`src/rtl/cube_pkg.sv`:
```
// ---------------------------------------------------------------------------
// cube_pkg
// Shared definitions for the LED-cube frame sequencer:
//   - ADDR_W / DATA_W : frame byte address ({layer,latch}) and data widths
//   - DEPTH           : bytes per frame bank
//   - CNT_W           : width of the dwell counter and the dwell input
//   - STOP_HOLD_DEF   : default cycles the driver stop level is held after
//                       the final frame
//   - state_t         : sequencer FSM states
//   - dwell_target()  : maps the dwell setting to the number of displays per
//                       frame (a setting of 0 behaves like 1)
// ---------------------------------------------------------------------------
package cube_pkg;

    localparam int ADDR_W        = 6;
    localparam int DATA_W        = 8;
    localparam int DEPTH         = 1 << ADDR_W;
    localparam int CNT_W         = 8;
    localparam int STOP_HOLD_DEF = 4096;

    typedef enum logic [2:0] {
        ST_IDLE,
        ST_START,
        ST_RUN,
        ST_DRAIN,
        ST_HOLD
    } state_t;

    function automatic logic [CNT_W-1:0] dwell_target(input logic [CNT_W-1:0] setting);
        return (setting == '0) ? CNT_W'(1) : setting;
    endfunction

endpackage

```
`src/rtl/cube_frame_buffer.sv`:
```
// ---------------------------------------------------------------------------
// cube_frame_buffer
// Double-buffered frame store: two DEPTH x DATA_W banks. The bank selected by
// front_sel is displayed through a combinational read port; the other bank
// (the back buffer) takes writes.
//
// Ports
//   clk        in   rising-edge clock for the write port
//   front_sel  in   index of the displayed bank; writes go to the other bank
//   wr_en      in   write strobe into the back bank
//   wr_addr    in   back-bank byte address
//   wr_data    in   byte to write
//   rd_addr    in   front-bank byte address
//   rd_data    out  front-bank byte at rd_addr, zero latency
// ---------------------------------------------------------------------------
module cube_frame_buffer
    import cube_pkg::*;
(
    input  logic              clk,
    input  logic              front_sel,
    input  logic              wr_en,
    input  logic [ADDR_W-1:0] wr_addr,
    input  logic [DATA_W-1:0] wr_data,
    input  logic [ADDR_W-1:0] rd_addr,
    output logic [DATA_W-1:0] rd_data
);

    logic [DATA_W-1:0] bank0 [DEPTH];
    logic [DATA_W-1:0] bank1 [DEPTH];

    // NOTE: the banks have no reset; clearing storage would need a per-word
    // reset path and frame contents are always rewritten before display.
    // The write uses front_sel as it stood before the edge, so a write in the
    // same cycle as a swap lands in the bank that was the back buffer.
    always_ff @(posedge clk) begin
        if (wr_en) begin
            if (front_sel) begin
                bank0[wr_addr] <= wr_data;
            end else begin
                bank1[wr_addr] <= wr_data;
            end
        end
    end

    assign rd_data = front_sel ? bank1[rd_addr] : bank0[rd_addr];

endmodule

```
`src/rtl/cube_frame_sequencer.sv`:
```
// ---------------------------------------------------------------------------
// cube_frame_sequencer
// Plays double-buffered frames through a single-frame layer driver. Each
// frame is shown 'dwell' times (0 behaves as 1); a requested buffer swap
// takes effect only on a frame boundary, or at once while idle. Dropping
// 'run' lets the current frame finish, then holds the driver stop level for
// STOP_HOLD cycles before returning to idle.
//
// Parameters
//   STOP_HOLD   cycles frm_stop stays high after the final frame; must be
//               longer than one layer drive time
//
// Ports
//   clk         in   rising-edge clock
//   rst_n       in   synchronous active-low reset
//   run         in   level request to play frames
//   dwell       in   displays per frame (0 treated as 1)
//   wr_en       in   back-buffer write strobe
//   wr_addr     in   back-buffer byte address {layer,latch}
//   wr_data     in   back-buffer write byte
//   swap_req    in   one-cycle request to swap front and back buffers
//   swap_ack    out  one-cycle pulse when the swap takes effect
//   frm_addr    in   byte address from the frame driver
//   frm_done    in   frame-done level from the frame driver
//   frm_start   out  driver start pulse
//   frm_stop    out  driver stop level
//   frm_data    out  front-buffer byte at frm_addr (combinational)
//   front_sel   out  index of the displayed buffer
//   busy        out  high whenever the sequencer is not idle
//   frame_tick  out  one-cycle pulse per completed displayed frame
// ---------------------------------------------------------------------------
module cube_frame_sequencer
    import cube_pkg::*;
#(
    parameter int unsigned STOP_HOLD = STOP_HOLD_DEF
) (
    input  logic              clk,
    input  logic              rst_n,
    input  logic              run,
    input  logic [CNT_W-1:0]  dwell,
    input  logic              wr_en,
    input  logic [ADDR_W-1:0] wr_addr,
    input  logic [DATA_W-1:0] wr_data,
    input  logic              swap_req,
    output logic              swap_ack,
    input  logic [ADDR_W-1:0] frm_addr,
    input  logic              frm_done,
    output logic              frm_start,
    output logic              frm_stop,
    output logic [DATA_W-1:0] frm_data,
    output logic              front_sel,
    output logic              busy,
    output logic              frame_tick
);

    // Wide enough to hold STOP_HOLD itself.
    localparam int HOLD_W = $clog2(STOP_HOLD) + 1;

    state_t            state;
    state_t            state_nxt;

    logic              done_q;
    logic              done_evt;
    logic              playing;
    logic              boundary;
    logic              do_swap;
    logic              hold_last;
    logic              start_pulse;
    logic              pending;
    logic [CNT_W-1:0]  frame_cnt;
    logic [CNT_W-1:0]  dwell_q;
    logic [HOLD_W-1:0] hold_cnt;

    // -----------------------------------------------------------------------
    // Frame store
    // -----------------------------------------------------------------------
    cube_frame_buffer u_buffer (
        .clk       (clk),
        .front_sel (front_sel),
        .wr_en     (wr_en),
        .wr_addr   (wr_addr),
        .wr_data   (wr_data),
        .rd_addr   (frm_addr),
        .rd_data   (frm_data)
    );

    // -----------------------------------------------------------------------
    // Event decode
    // -----------------------------------------------------------------------
    // The driver reports completion as a level; only its rising edge counts.
    assign done_evt  = frm_done & ~done_q;
    assign playing   = (state == ST_RUN) || (state == ST_DRAIN);

    // frame_cnt never exceeds target-1, so the increment cannot wrap.
    assign boundary  = playing && done_evt &&
                       ((frame_cnt + CNT_W'(1)) >= dwell_target(dwell_q));

    // Uses the registered pending flag: a request arriving in a boundary
    // cycle is only captured here and waits for the next boundary.
    assign do_swap   = pending && ((state == ST_IDLE) || boundary);

    assign hold_last = (hold_cnt == HOLD_W'(STOP_HOLD - 1));

    // -----------------------------------------------------------------------
    // FSM: state register
    // -----------------------------------------------------------------------
    // NOTE: reset is synchronous, so rst_n is tested inside the clocked block
    // and stays out of the sensitivity list.
    always_ff @(posedge clk) begin
        if (!rst_n) begin
            state <= ST_IDLE;
        end else begin
            state <= state_nxt;
        end
    end

    // -----------------------------------------------------------------------
    // FSM: next-state logic
    // -----------------------------------------------------------------------
    // NOTE: every combinational output gets a default before the case so no
    // path leaves it unassigned, which would infer a latch.
    always_comb begin
        state_nxt = state;
        unique case (state)
            ST_IDLE:  if (run) state_nxt = ST_START;
            ST_START: state_nxt = ST_RUN;
            ST_RUN:   if (!run) state_nxt = ST_DRAIN;
            // A finished frame wins over run returning: the driver has already
            // been told to stop, so that frame was the final one.
            ST_DRAIN: begin
                if (done_evt) begin
                    state_nxt = ST_HOLD;
                end else if (run) begin
                    state_nxt = ST_RUN;
                end
            end
            // run is ignored here; if it is high at exit, IDLE starts again
            // on the following cycle.
            ST_HOLD:  if (hold_last) state_nxt = ST_IDLE;
            default:  state_nxt = ST_IDLE;
        endcase
    end

    // -----------------------------------------------------------------------
    // FSM: output decode
    // -----------------------------------------------------------------------
    always_comb begin
        start_pulse = (state == ST_START);
        frm_stop    = (state == ST_DRAIN) || (state == ST_HOLD);
        busy        = (state != ST_IDLE);
    end

    // -----------------------------------------------------------------------
    // Datapath: counters, swap handshake, registered pulses
    // -----------------------------------------------------------------------
    // NOTE: clocked state uses non-blocking assignments so every register
    // samples the pre-edge values, independent of statement order.
    always_ff @(posedge clk) begin
        if (!rst_n) begin
            done_q     <= 1'b0;
            frm_start  <= 1'b0;
            frame_tick <= 1'b0;
            swap_ack   <= 1'b0;
            front_sel  <= 1'b0;
            pending    <= 1'b0;
            frame_cnt  <= '0;
            dwell_q    <= '0;
            hold_cnt   <= '0;
        end else begin
            done_q     <= frm_done;
            frm_start  <= start_pulse;
            frame_tick <= playing && done_evt;
            swap_ack   <= do_swap;

            // Only one swap can be outstanding; further requests are dropped
            // until the pending one is taken.
            if (do_swap) begin
                front_sel <= ~front_sel;
                pending   <= 1'b0;
            end else if (swap_req) begin
                pending   <= 1'b1;
            end

            // Dwell is sampled when play starts and again at every boundary,
            // so a new setting never cuts a frame short.
            if (state == ST_START) begin
                frame_cnt <= '0;
                dwell_q   <= dwell;
            end else if (playing && done_evt) begin
                if (boundary) begin
                    frame_cnt <= '0;
                    dwell_q   <= dwell;
                end else begin
                    frame_cnt <= frame_cnt + CNT_W'(1);
                end
            end

            if ((state == ST_HOLD) && !hold_last) begin
                hold_cnt <= hold_cnt + HOLD_W'(1);
            end else begin
                hold_cnt <= '0;
            end
        end
    end

endmodule
```
`config.mk`:
```
export PLATFORM = asap7
export DESIGN_NAME = cube_frame_sequencer
export DESIGN_NICKNAME = d
export VERILOG_FILES = /design/src/rtl/cube_pkg.sv /design/src/rtl/cube_frame_buffer.sv /design/src/rtl/cube_frame_sequencer.sv
export SDC_FILE = /design/constraint.sdc
export NUM_CORES = 1
export LEC_CHECK = 0
export BUFFER_PORTS_ARGS = -buffer_cell BUFx4_ASAP7_75t_R
export CORE_ASPECT_RATIO = 0.6
export CORE_MARGIN = 1
export CORE_UTILIZATION = 40
export CORNER = BC
export DETAILED_ROUTE_END_ITERATION = 12
export SLEW_MARGIN = 0
export SYNTH_ARGS = -nofsm -noshare
export SYNTH_HDL_FRONTEND = slang
export SYNTH_SLANG_ARGS = --single-unit
```
`constraint.sdc`:
```
# times in ps, capacitances in fF
create_clock -name clk -period 580 [get_ports clk]
set_clock_uncertainty 5 [all_clocks]
set_input_delay 29 -clock clk [delete_from_list [all_inputs] [get_ports clk]]
set_output_delay 29 -clock clk [all_outputs]
set_load 10 [all_outputs]
```
==> tab_implementation.tex, run 1 <==
\begin{tabular}{lr}
\hline
Metric & Value \\
\hline
\multicolumn{2}{l}{\textbf{Global route}} \\
M2 GRT Util & 29.1\% \\
M4 usage in global routing & 3.00\% \\
Wire length of the first global-routing pass & around 26,000 um \\
Maximum number of pins on one net before global-route repair & between 100 and 150 \\
Gr ovfl total & 0 \\
Most utilized layer in the global route result & M2 \\
M3 routing resource usage after global routing & 17.7\% \\
Global Route Usage Sum & 10.3\% \\
Via count of the first global-routing pass & a little over 40,000 \\
\multicolumn{2}{l}{\textbf{Critical path}} \\
Crit Reg-Reg Endpoint & u\_buffer.bank0[60][3] \\
Biggest fanout along the worst timing path & 99 \\
Critical path launch point type & input port \\
Classification of the worst setup path & input port to output port \\
Critical path launch point & frm\_addr[0] \\
CP required & $\sim$550 ps \\
RR Startpoint & front\_sel \\
Reg2reg path depth & 7 \\
Arrival time worst endpoint & roughly 430 ps \\
R2R setup slack & 212 ps \\
Critical path endpoint category & output port \\
\multicolumn{2}{l}{\textbf{Timing}} \\
Final Cycle Share & $\sim$80\% \\
Setup violation total in the final timing report & 0 \\
Fin. max-slew vios & 0 \\
Final number of hold-violating endpoints & 0 \\
Slew @ Worst Pin & 296 ps \\
Unrepaired setup endpoints after global routing & no \\
Achievable Freq & between 2000 and 2500 MHz \\
Normalized max-slew margin & 7.38\% \\
Tmin final & roughly 460 ps \\
Setup\_tns & 0 ps \\
\multicolumn{2}{l}{\textbf{Clock tree}} \\
Max H-tree Level & 2 \\
Clock transition at the registers of the reported paths & 17 ps \\
Count of cells resized by post-cts repair & 0 \\
Root buffer cell & BUFx16f\_ASAP7\_75t\_R \\
Post-CTS setup buffer count & 0 \\
Bufs on Longest Clock Path & 3 \\
Clock tree from TritonCTS & built \\
Num CTS Buffers & 51 \\
Total number of clock tree sinks & $\sim$1,100 \\
Latest clock arrival within the worst-skew pair & 78 ps \\
\multicolumn{2}{l}{\textbf{Min path}} \\
Worst min-delay path category & input port to flip-flop \\
Hold-critical path endpoint & u\_buffer.bank1[23][0] \\
Hold Crit Start & wr\_data[0] \\
Hold depth & 3 \\
\multicolumn{2}{l}{\textbf{Pwr}} \\
Leak & 476 nW \\
Int Power & 0.00560 W \\
Relative contribution of combinational cells to total power & 18.4\% \\
Flop pwr share & 48.8\% \\
Power per unit of standard cell area & 10,200 nW/um\^{}2 \\
VDD IR-drop max & 3.78 mV \\
Switching power summed over all nets & 0.00193 W \\
Sw Ratio & about a quarter \\
Part of the power in the clock network & between 30\% and 40\% \\
\multicolumn{2}{l}{\textbf{Routing}} \\
Post-detailed-route via-to-cell ratio & about 8.6 \\
First-iteration detailed-routing DRC count & 1,256 \\
Number of vias after detailed routing & 49,900 \\
Wirelength per Cell & between 3 and 4 um \\
Number of routed nets with antenna violations & 0 \\
DRC & 0 \\
Number of detailed-route iterations in the first pass & 7 \\
Total wire length after detailed routing & 18,000 um \\
\multicolumn{2}{l}{\textbf{Floorplanning}} \\
Top-Level Pins & 48 \\
Horizontal die dimension & 57.0 um \\
Core area & 1800 um\^{}2 \\
Die area & 2000 um\^{}2 \\
Row Count & between 100 and 150 \\
Vert. Die Dim & about 35 um \\
Initial Utilization & 40.4\% \\
\multicolumn{2}{l}{\textbf{Logic synthesis}} \\
Synth unique cells & 35 \\
Summed instance area of the synthesized netlist & 726 um\^{}2 \\
Mean Syn Cell Area & 0.127 um\^{}2 \\
Top cell type's share of synthesized area & about 43\% \\
Synth Register Bits & 1,062 \\
Synth Instances & 5,713 \\
Register area share after synthesis & about 43\% \\
Main area contributors after synthesis & DFFHQNx1\_ASAP7\_75t\_R (43\%), AO21x1\_ASAP7\_75t\_R (12\%), NOR2x1\_ASAP7\_75t\_R (9.0\%), OA211x2\_ASAP7\_75t\_R (6.4\%), NAND2x1\_ASAP7\_75t\_R (6.1\%) \\
Top cell type by total area after synthesis & DFFHQNx1\_ASAP7\_75t\_R \\
Yosys warning total & 1 \\
Total nets after synthesis & 5,747 \\
\multicolumn{2}{l}{\textbf{Run status}} \\
Outcome & finished, final reports clean \\
\multicolumn{2}{l}{\textbf{Final layout}} \\
Layout net count & 5,398 \\
Area of combinational cells with multiple inputs & 362 um\^{}2 \\
Filler cell count & between 8,000 and 9,000 \\
ANT cells & 0 \\
Area growth syn-to-layout & 1.99\% \\
Proportion of layout cells with a drive suffix above 1 & 22.5\% \\
Final instance area & 741 um\^{}2 \\
Total area of sequential cells & 310 um\^{}2 \\
\multicolumn{2}{l}{\textbf{Placed design}} \\
RD Place Congestion & 0.570 \\
Number of port buffers & 47 \\
HPWL after DPL & 10,800 um \\
Area of placed instances & 707 um\^{}2 \\
\multicolumn{2}{l}{\textbf{Flow run}} \\
Maximum Capacitance Violations & 0 \\
\hline
\end{tabular}
==> synthesized netlist by cell type (all sizes together) <==
cell / number
AND2: 177
AND3: 240
AND4: 17
AO21: 983
AO211: 1
AO22: 4
AO221: 2
AO32: 5
AOI21: 33
AOI211: 121
AOI221: 2
BUF: 572
DFFHQN: 1062
INV: 296
NAND2: 503
NAND3: 3
NOR2: 749
NOR3: 1
OA21: 214
OA211: 397
OA33: 3
OAI21: 12
OAI22: 1
OR2: 139
OR3: 65
OR4: 101
OR5: 1
XNOR2: 5
XOR2: 4
==> registers in the layout, indices dropped and copies added (netlist names), 3 cells and up <==
register / flops
u_buffer.bank1: 512
hold_cnt: 13
u_buffer.bank0: 512
dwell_q: 8
frame_cnt: 8
state: 3
==> repair_timing <==
item,4_1_cts,5_1_grt
hold endpoints to repair,160,0
setup endpoints to repair,0,0
hold buffers,64,0
==> worst max-delay path, cell delays in order <==
cell and delay [ps]:
BUFx10_ASAP7_75t_R 17, INVx6_ASAP7_75t_R 80, BUFx6f_ASAP7_75t_R 40, OA211x2_ASAP7_75t_R 28, AOI211x1_ASAP7_75t_R 10, OR4x1_ASAP7_75t_R 34
AO21x1_ASAP7_75t_R 18, AND4x1_ASAP7_75t_R 14, OR3x1_ASAP7_75t_R 24, OA211x2_ASAP7_75t_R 32, BUFx4_ASAP7_75t_R 27
==> final cells by class <==
class,instances,area share [%]
clock buffers,78,3.73
clock inverters,16,0.272
inverters,296,1.77
multi-input cells,3783,48.8
flip-flops and latches,1062,41.8
well taps,365,1.44
repair buffers,170,2.18
==> cells by family (layout without fill, tap and decap cells) <==
logic type	count (synthesis)	after routing	share of synthesized area [%]
DFF	1062	1062	42.6
AOI/OAI and AO/OA	1778	1778	25.2
xor gates and xnor gates	9	9	0.199
buffers and inverters	868	560	7.58
and+or+nand+nor	1996	1996	24.4
==> metal layers <==
| layer | wire, um | share of wire [%] |
|---|---|---|
| M2 | 8340 | 46 |
| M3 | 7370 | 41 |
| M4 | 1960 | 11 |
| M5 | 283 | 1.6 |
| M6 | 8 | 0.045 |
| M7 | 0 | 0 |
==> through the flow <==
stage                     cells  util [%]  hold slack [ps]  total power [W]  worst slack (ps)
after floorplan            5713         -             27.0          0.00497               278
after detailed placement   5612      39.3             31.2          0.00513               133
after CTS                  5770      41.2           0.0749          0.00754               132
after global placement     5612      39.3             30.9          0.00513               132
after global routing       5770      41.2             6.77          0.00770              96.6
final                      5770      41.2             4.45          0.00753               115
==> cell usage in the layout (no fill, tap or decap), types with 3 or more instances in the layout <==
master / netlist / layout
AO32x1_ASAP7_75t_R: 5 / 5
OA33x2_ASAP7_75t_R: 3 / 3
OR4x1_ASAP7_75t_R: 101 / 101
DFFHQNx1_ASAP7_75t_R: 1062 / 1062
BUFx6f_ASAP7_75t_R: 4 / 24
INVx3_ASAP7_75t_R: 0 / 11
AND3x2_ASAP7_75t_R: 8 / 8
BUFx24_ASAP7_75t_R: 0 / 53
AND2x2_ASAP7_75t_R: 174 / 174
INVx1_ASAP7_75t_R: 295 / 293
AND2x4_ASAP7_75t_R: 3 / 3
XNOR2x2_ASAP7_75t_R: 5 / 5
AND3x1_ASAP7_75t_R: 232 / 232
OAI21x1_ASAP7_75t_R: 12 / 12
AO22x1_ASAP7_75t_R: 4 / 4
OR2x2_ASAP7_75t_R: 139 / 139
INVx5_ASAP7_75t_R: 0 / 3
BUFx3_ASAP7_75t_R: 8 / 35
BUFx4_ASAP7_75t_R: 0 / 45
AND4x1_ASAP7_75t_R: 17 / 17
AOI21x1_ASAP7_75t_R: 33 / 33
OA211x2_ASAP7_75t_R: 397 / 397
NOR2x1_ASAP7_75t_R: 749 / 748
OA21x2_ASAP7_75t_R: 214 / 214
BUFx2_ASAP7_75t_R: 560 / 69
NAND2x1_ASAP7_75t_R: 503 / 503
BUFx16f_ASAP7_75t_R: 0 / 5
XOR2x2_ASAP7_75t_R: 4 / 4
AO21x1_ASAP7_75t_R: 983 / 983
OR3x1_ASAP7_75t_R: 63 / 63
AOI211x1_ASAP7_75t_R: 121 / 121
BUFx4f_ASAP7_75t_R: 0 / 10
BUFx12_ASAP7_75t_R: 0 / 6
NAND3x1_ASAP7_75t_R: 3 / 3
==> power by group through the flow <==
stage                     clock network, W  registers, W  logic [W]
after floorplan                          0       0.00375    0.00122
after global placement                   0       0.00378    0.00135
after detailed placement                 0       0.00378    0.00136
after CTS                          0.00248       0.00368    0.00138
after global routing               0.00256       0.00369    0.00145
final                              0.00247       0.00368    0.00139
==> worst max path at each step <==
stage / to / depth (start not counted) / slack, ps
5_1_grt: frm_data[4] / 11 / 97
4_1_cts: frm_data[4] / 12 / 132
3_3_place_gp: frm_data[4] / 12 / 132
6_report: frm_data[4] / 11 / 115
2_1_floorplan: frm_data[6] / 11 / 278
3_5_place_dp: frm_data[4] / 12 / 133
Power figures use the tool's default switching activity.
==> run 2: changes to the inputs <==
- clock period: 580 -> 399 ps (I/O delays scaled with it)
==> run 2 against run 1 <==
The run now ends with setup timing unresolved. Non-clock buffer count rose by 71. Combinational power grew 47%. Global-route usage up 0.20 points. Via count rose by 0.69%. Cell count increased by 1.2%. Critical path type unchanged. Critical endpoint unchanged. Final area increased by 0.79%. Core utilization is 0.32 points higher. Sequential cell count unchanged.
==> tab_implementation.tex, run 2 (synthesized netlist as in run 1, its figures left out) <==
\begin{tabular}{lr}
\hline
Metric & Value \\
\hline
\multicolumn{2}{l}{\textbf{Final layout}} \\
Proportion of layout cells with a drive suffix above 1 & 23.6\% \\
Area growth syn-to-layout & 2.79\% \\
Most used cells in the layout excluding fill and tap cells & DFFHQNx1\_ASAP7\_75t\_R (1,062), AO21x1\_ASAP7\_75t\_R (983), NOR2x1\_ASAP7\_75t\_R (748) \\
Fraction of the core area covered by cells at the end of the flow & 41.6\% \\
Total area of sequential cells & 310 um\^{}2 \\
Largest registers in the final layout & u\_buffer.bank0 x512, u\_buffer.bank1 x512, hold\_cnt x13 \\
Post-Layout Cell Count & 5,842 \\
Final instance area & 747 um\^{}2 \\
ANT cells & 0 \\
Filler cell count & 8,437 \\
Most frequent standard cell in the layout excluding fill and tap cells & DFFHQNx1\_ASAP7\_75t\_R \\
Area of combinational cells with multiple inputs & around 360 um\^{}2 \\
Layout net count & 5,469 \\
\multicolumn{2}{l}{\textbf{Timing}} \\
Slew @ Worst Pin & approximately 250 ps \\
Achievable Freq & 2490 MHz \\
Setup violation total in the final timing report & 1 \\
Tmin final & about 400 ps \\
Fin. max-slew vios & 0 \\
Tightest hold margin & 10.1 ps \\
Setup\_tns & -2.74 ps \\
Final Cycle Share & 101\% \\
Normalized max-slew margin & 23.2\% \\
Final number of hold-violating endpoints & 0 \\
Worst setup slack after layout & -2.74 ps \\
Unrepaired setup endpoints after global routing & no \\
\multicolumn{2}{l}{\textbf{Critical path}} \\
Crit Reg-Reg Endpoint & dwell\_q[2] \\
Arrival time worst endpoint & 377 ps \\
Biggest fanout along the worst timing path & 67 \\
Critical path launch point type & input port \\
Reg2reg path depth & 9 \\
Max stage delay cell, worst path & OA211x2\_ASAP7\_75t\_R \\
R2R setup slack & 62 ps \\
Crit-path cells & BUFx10, BUFx6f, OA211x2, OR3x1, AO21x1, AND4x1, OR3x1, OA211x2, BUFx4 \\
CP peak stage delay & 61 ps \\
RR Startpoint & frame\_cnt[1] \\
Classification of the worst setup path & input port to output port \\
CP required & 374 ps \\
Critical path endpoint category & output port \\
\multicolumn{2}{l}{\textbf{Routing}} \\
Wirelength per Cell & 3.11 um \\
Total wire length after detailed routing & around 18,000 um \\
Number of detailed-route iterations in the first pass & 4 \\
Post-detailed-route via-to-cell ratio & 8.60 \\
First-iteration detailed-routing DRC count & $\sim$1,300 \\
Number of routed nets with antenna violations & 0 \\
Number of vias after detailed routing & 50,200 \\
DRC & 0 \\
\multicolumn{2}{l}{\textbf{Global route}} \\
Maximum number of pins on one net before global-route repair & 77 \\
Global Route Usage Sum & 10.5\% \\
Via count of the first global-routing pass & 42,100 \\
Wire length of the first global-routing pass & roughly 26,000 um \\
Gr ovfl total & 0 \\
\multicolumn{2}{l}{\textbf{Floorplanning}} \\
Vert. Die Dim & 35.0 um \\
Row Count & approximately 120 \\
Horizontal die dimension & 57.0 um \\
Die area & 2000 um\^{}2 \\
Initial Utilization & about two fifths \\
Top-Level Pins & between 40 and 50 \\
Core area & around 1800 um\^{}2 \\
\multicolumn{2}{l}{\textbf{Clock tree}} \\
Root buffer cell & BUFx16f\_ASAP7\_75t\_R \\
Clock transition at the registers of the reported paths & between 10 and 15 ps \\
Clock tree from TritonCTS & built \\
Total number of clock tree sinks & 1,062 \\
Max H-tree Level & 2 \\
Bufs on Longest Clock Path & 3 \\
Latest clock arrival within the worst-skew pair & 82 ps \\
Num CTS Buffers & around 50 \\
\multicolumn{2}{l}{\textbf{Placed design}} \\
Number of instances in the placed design & 5,660 \\
Area of placed instances & 711 um\^{}2 \\
RD Place Congestion & 0.571 \\
HPWL after DPL & 11,300 um \\
Number of port buffers & 47 \\
\multicolumn{2}{l}{\textbf{Pwr}} \\
Part of the power in the clock network & between 30\% and 40\% \\
Leak & 480 nW \\
Sw Ratio & 25.7\% \\
VDD IR-drop max & 7.62 mV \\
Relative contribution of combinational cells to total power & between 10\% and 20\% \\
Flop pwr share & between 40\% and 50\% \\
Switching power summed over all nets & between 0.002 and 0.003 W \\
Power per unit of standard cell area & 14,600 nW/um\^{}2 \\
Int Power & 0.00810 W \\
\multicolumn{2}{l}{\textbf{Flow run}} \\
Maximum Capacitance Violations & 0 \\
\multicolumn{2}{l}{\textbf{Min path}} \\
Worst min-delay path category & input port to flip-flop \\
Hold depth & 3 \\
Hold-critical path endpoint & u\_buffer.bank1[21][0] \\
Hold Crit Start & wr\_data[0] \\
\multicolumn{2}{l}{\textbf{Run status}} \\
Outcome & complete, but fails checks \\
Failing checks & setup timing \\
\hline
\end{tabular}
## run 2: cell count changes in the layout (fill, tap and decap cells not counted), sizes merged
cell and delta:
BUF +74, INV -2
## run 2: final cells by class
type | count | area share (%)
clock buffer | 81 | 3.63
inverter | 296 | 1.75
tap | 365 | 1.43
timing repair buffer | 241 | 3.03
clock inverter | 14 | 0.252
multi-input combinational | 3783 | 48.4
sequential | 1062 | 41.5
## run 2: timing repair
item,4_1_cts,5_1_grt
hold buffers,87,0
hold endpoints to repair,286,0
setup buffers,0,0
gates resized for setup,0,0
## run 2: power by group through the flow
stage	Combinational [W]	Sequential, W	Clock [W]
finish	0.00204	0.00534	0.00352
global route	0.00212	0.00536	0.00366
floorplan	0.00178	0.00545	0
detailed placement	0.00198	0.00548	0
CTS	0.00202	0.00535	0.00354
global placement	0.00197	0.00549	0
## run 2: worst max path at each step
stage | from | endpoint | slack, ps | cells past startpoint
after floorplan | frm_addr[0] | frm_data[6] | 115 | 11
after global placement | frm_addr[0] | frm_data[4] | 40 | 11
after detailed placement | frm_addr[0] | frm_data[0] | 40 | 10
after CTS | u_buffer.bank1[14][4] | frm_data[4] | 34 | 9
after global routing | frm_addr[0] | frm_data[2] | 6 | 10
final | frm_addr[0] | frm_data[4] | -3 | 9
## run 2: stage by stage
step	setup slack, ps	total power (W)
global route	6.24	0.0111
floorplan	115	0.00723
detailed placement	39.9	0.00747
finish	-2.74	0.0109
global placement	40.2	0.00746
CTS	34.0	0.0109
## run 2: layer usage
metal | wire length [um] | track usage (%) | up-vias
M3 | 7330 | 17.7 | 3058
M5 | 264 | 1.16 | 4
M7 | 0 | 0 | -
M4 | 2170 | 3.35 | 222
M1 | - | - | 18600
M6 | 7 | 0 | 0
M2 | 8410 | 29.8 | 28300
## run 2: critical path, delay by kind of cell
family	cells	cell delay, ps
compound gates	3	116
buf+inv	3	93
simple gates	3	68
==> run 3: changes to the inputs <==
- CORE_ASPECT_RATIO: 0.6 -> 0.7
==> run 3 against run 2 <==
Setup slack improved by 25 ps. Cell count increased by 0.15%. Critical path type unchanged. Critical path depth increased by 1. Non-clock buffer count decreased by 17. Core utilization decreased by 0.099 points. Register-to-register slack improved by 11 ps. Hold slack got worse by 3.8 ps. Routed wire length decreased by 1.7%. Combinational power about the same. The run now ends clean. Total power decreased by 0.45%.
==> tab_implementation.tex, run 3 (synthesized netlist as in run 1, its figures left out) <==
\begin{tabular}{lr}
\hline
Metric & Value \\
\hline
\multicolumn{2}{l}{\textbf{Timing}} \\
Slew @ Worst Pin & $\sim$270 ps \\
Fin. max-slew vios & 0 \\
Unrepaired setup endpoints after global routing & no \\
Final Cycle Share & 94.5\% \\
Setup violation total in the final timing report & 0 \\
Normalized max-slew margin & 15.3\% \\
Achievable Freq & 2650 MHz \\
Tmin final & between 300 and 400 ps \\
Final number of hold-violating endpoints & 0 \\
Tightest hold margin & 6.28 ps \\
Worst setup slack after layout & 21.9 ps \\
Setup\_tns & 0 ps \\
\multicolumn{2}{l}{\textbf{Pwr}} \\
Power per unit of standard cell area & 14,500 nW/um\^{}2 \\
Leak & a little under 500 nW \\
VDD IR-drop max & 5.49 mV \\
\multicolumn{2}{l}{\textbf{Critical path}} \\
Reg2reg path depth & 9 \\
Arrival time worst endpoint & 352 ps \\
Classification of the worst setup path & input port to output port \\
Critical path endpoint category & output port \\
Critical path launch point type & input port \\
Biggest fanout along the worst timing path & 56 \\
CP required & 374 ps \\
R2R setup slack & 74 ps \\
\multicolumn{2}{l}{\textbf{Flow run}} \\
Maximum Capacitance Violations & 0 \\
\multicolumn{2}{l}{\textbf{Final layout}} \\
Filler cell count & 8,383 \\
Proportion of layout cells with a drive suffix above 1 & between 20\% and 30\% \\
Post-Layout Cell Count & 5,851 \\
Final instance area & between 700 and 800 um\^{}2 \\
Area growth syn-to-layout & 2.73\% \\
ANT cells & 0 \\
Most used cells in the layout excluding fill and tap cells & DFFHQNx1\_ASAP7\_75t\_R (1,062), AO21x1\_ASAP7\_75t\_R (983), NOR2x1\_ASAP7\_75t\_R (748) \\
Total area of sequential cells & slightly above 300 um\^{}2 \\
Layout net count & $\sim$5,500 \\
Area of combinational cells with multiple inputs & 362 um\^{}2 \\
Largest registers in the final layout & u\_buffer.bank0 x512, u\_buffer.bank1 x512, hold\_cnt x13 \\
Most frequent standard cell in the layout excluding fill and tap cells & DFFHQNx1\_ASAP7\_75t\_R \\
\multicolumn{2}{l}{\textbf{Global route}} \\
Maximum number of pins on one net before global-route repair & 103 \\
Global Route Usage Sum & 10.3\% \\
Wire length of the first global-routing pass & 25,600 um \\
Gr ovfl total & 0 \\
Via count of the first global-routing pass & roughly 41,000 \\
\multicolumn{2}{l}{\textbf{Min path}} \\
Worst min-delay path category & input port to flip-flop \\
Hold depth & 3 \\
\multicolumn{2}{l}{\textbf{Routing}} \\
DRC & 0 \\
WL M3 & between 7000 and 8000 um \\
Wirelength per Cell & 3.05 um \\
Total wire length after detailed routing & roughly 18,000 um \\
First-iteration detailed-routing DRC count & 1,231 \\
Number of vias after detailed routing & 50,200 \\
Post-detailed-route via-to-cell ratio & between 8 and 9 \\
Number of detailed-route iterations in the first pass & 5 \\
Number of routed nets with antenna violations & 0 \\
WL M4 & 1770 um \\
Detailed-routing wirelength on M2 & 8270 um \\
\multicolumn{2}{l}{\textbf{Run status}} \\
Outcome & finished, final reports clean \\
\multicolumn{2}{l}{\textbf{Clock tree}} \\
Max H-tree Level & 2 \\
Total number of clock tree sinks & approximately 1,100 \\
Bufs on Longest Clock Path & 3 \\
Num CTS Buffers & 52 \\
Clock tree from TritonCTS & built \\
Post-CTS setup buffer count & 0 \\
Clock transition at the registers of the reported paths & 15 ps \\
Root buffer cell & BUFx16f\_ASAP7\_75t\_R \\
Latest clock arrival within the worst-skew pair & 77 ps \\
\multicolumn{2}{l}{\textbf{Floorplanning}} \\
Initial Utilization & 40.4\% \\
Horizontal die dimension & 52.9 um \\
Vert. Die Dim & 37.7 um \\
Core area & 1800 um\^{}2 \\
Row Count & 131 \\
Die area & 1990 um\^{}2 \\
Top-Level Pins & 48 \\
\multicolumn{2}{l}{\textbf{Placed design}} \\
HPWL after DPL & 11,000 um \\
Number of instances in the placed design & 5,687 \\
RD Place Congestion & 0.585 \\
Number of port buffers & 47 \\
Area of placed instances & 712 um\^{}2 \\
Setup slack at placement & $\sim$38 ps \\
\hline
\end{tabular}
## run 3: changes by cell type in the layout (fill, tap and decap cells not counted), sizes merged
cell	delta
BUF	-11
CKINVDC	-1
INV	-9
## run 3: path summary, 6_finish.rpt
check,from,to
max reg2reg,frame_cnt[1],dwell_q[0]
min,wr_data[2],u_buffer.bank1[1][2]
max,frm_addr[2],frm_data[6]
min reg2reg,u_buffer.bank1[16][6],u_buffer.bank1[16][6]
## run 3: where the power goes
group          internal (W)  switching [W]  total [W]
registers           0.00494       0.000398    0.00534
logic               0.00112       0.000917    0.00204
clock network       0.00204        0.00143    0.00347
total               0.00811        0.00275     0.0109
## run 3: stage by stage
stage          util (%)  power (W)
2_1_floorplan         -    0.00723
3_3_place_gp       39.6    0.00746
3_5_place_dp       39.6    0.00747
4_1_cts            41.4     0.0109
5_1_grt            41.5     0.0111
6_report           41.5     0.0109
## run 3: worst max-delay path, cell delays in order
cell and delay, ps:
BUFx4_ASAP7_75t_R 20, INVx3_ASAP7_75t_R 18, BUFx6f_ASAP7_75t_R 21, AOI211x1_ASAP7_75t_R 37
OR4x1_ASAP7_75t_R 34, AND3x1_ASAP7_75t_R 17, OR3x1_ASAP7_75t_R 23, NAND2x1_ASAP7_75t_R 17
AOI221x1_ASAP7_75t_R 21, BUFx4_ASAP7_75t_R 35
## run 3: per-layer routing
layer  up-vias  GRT usage (%)  part of all wire (%)
M7           -              0                     0
M6           0              0                     0
M5           0           1.28                   1.6
M4         212           2.11                   9.9
M3        3028           18.0                    42
M2       28400           29.3                    46
M1       18600              -                     -
## run 3: final cells by class
type	count	area share, %
multi-input combinational	3783	48.5
sequential	1062	41.5
clock buffer	87	3.70
timing repair buffer	224	2.96
inverter	296	1.78
tap	395	1.54
clock inverter	4	0.0449
## run 3: what timing repair did
| action | 4_1_cts | 5_1_grt |
|---|---|---|
| endpoints found under the hold margin | 254 | 0 |
| hold buffers | 72 | 0 |
| resized for setup | 0 | 1 |
| setup endpoints to repair | 0 | 5 |
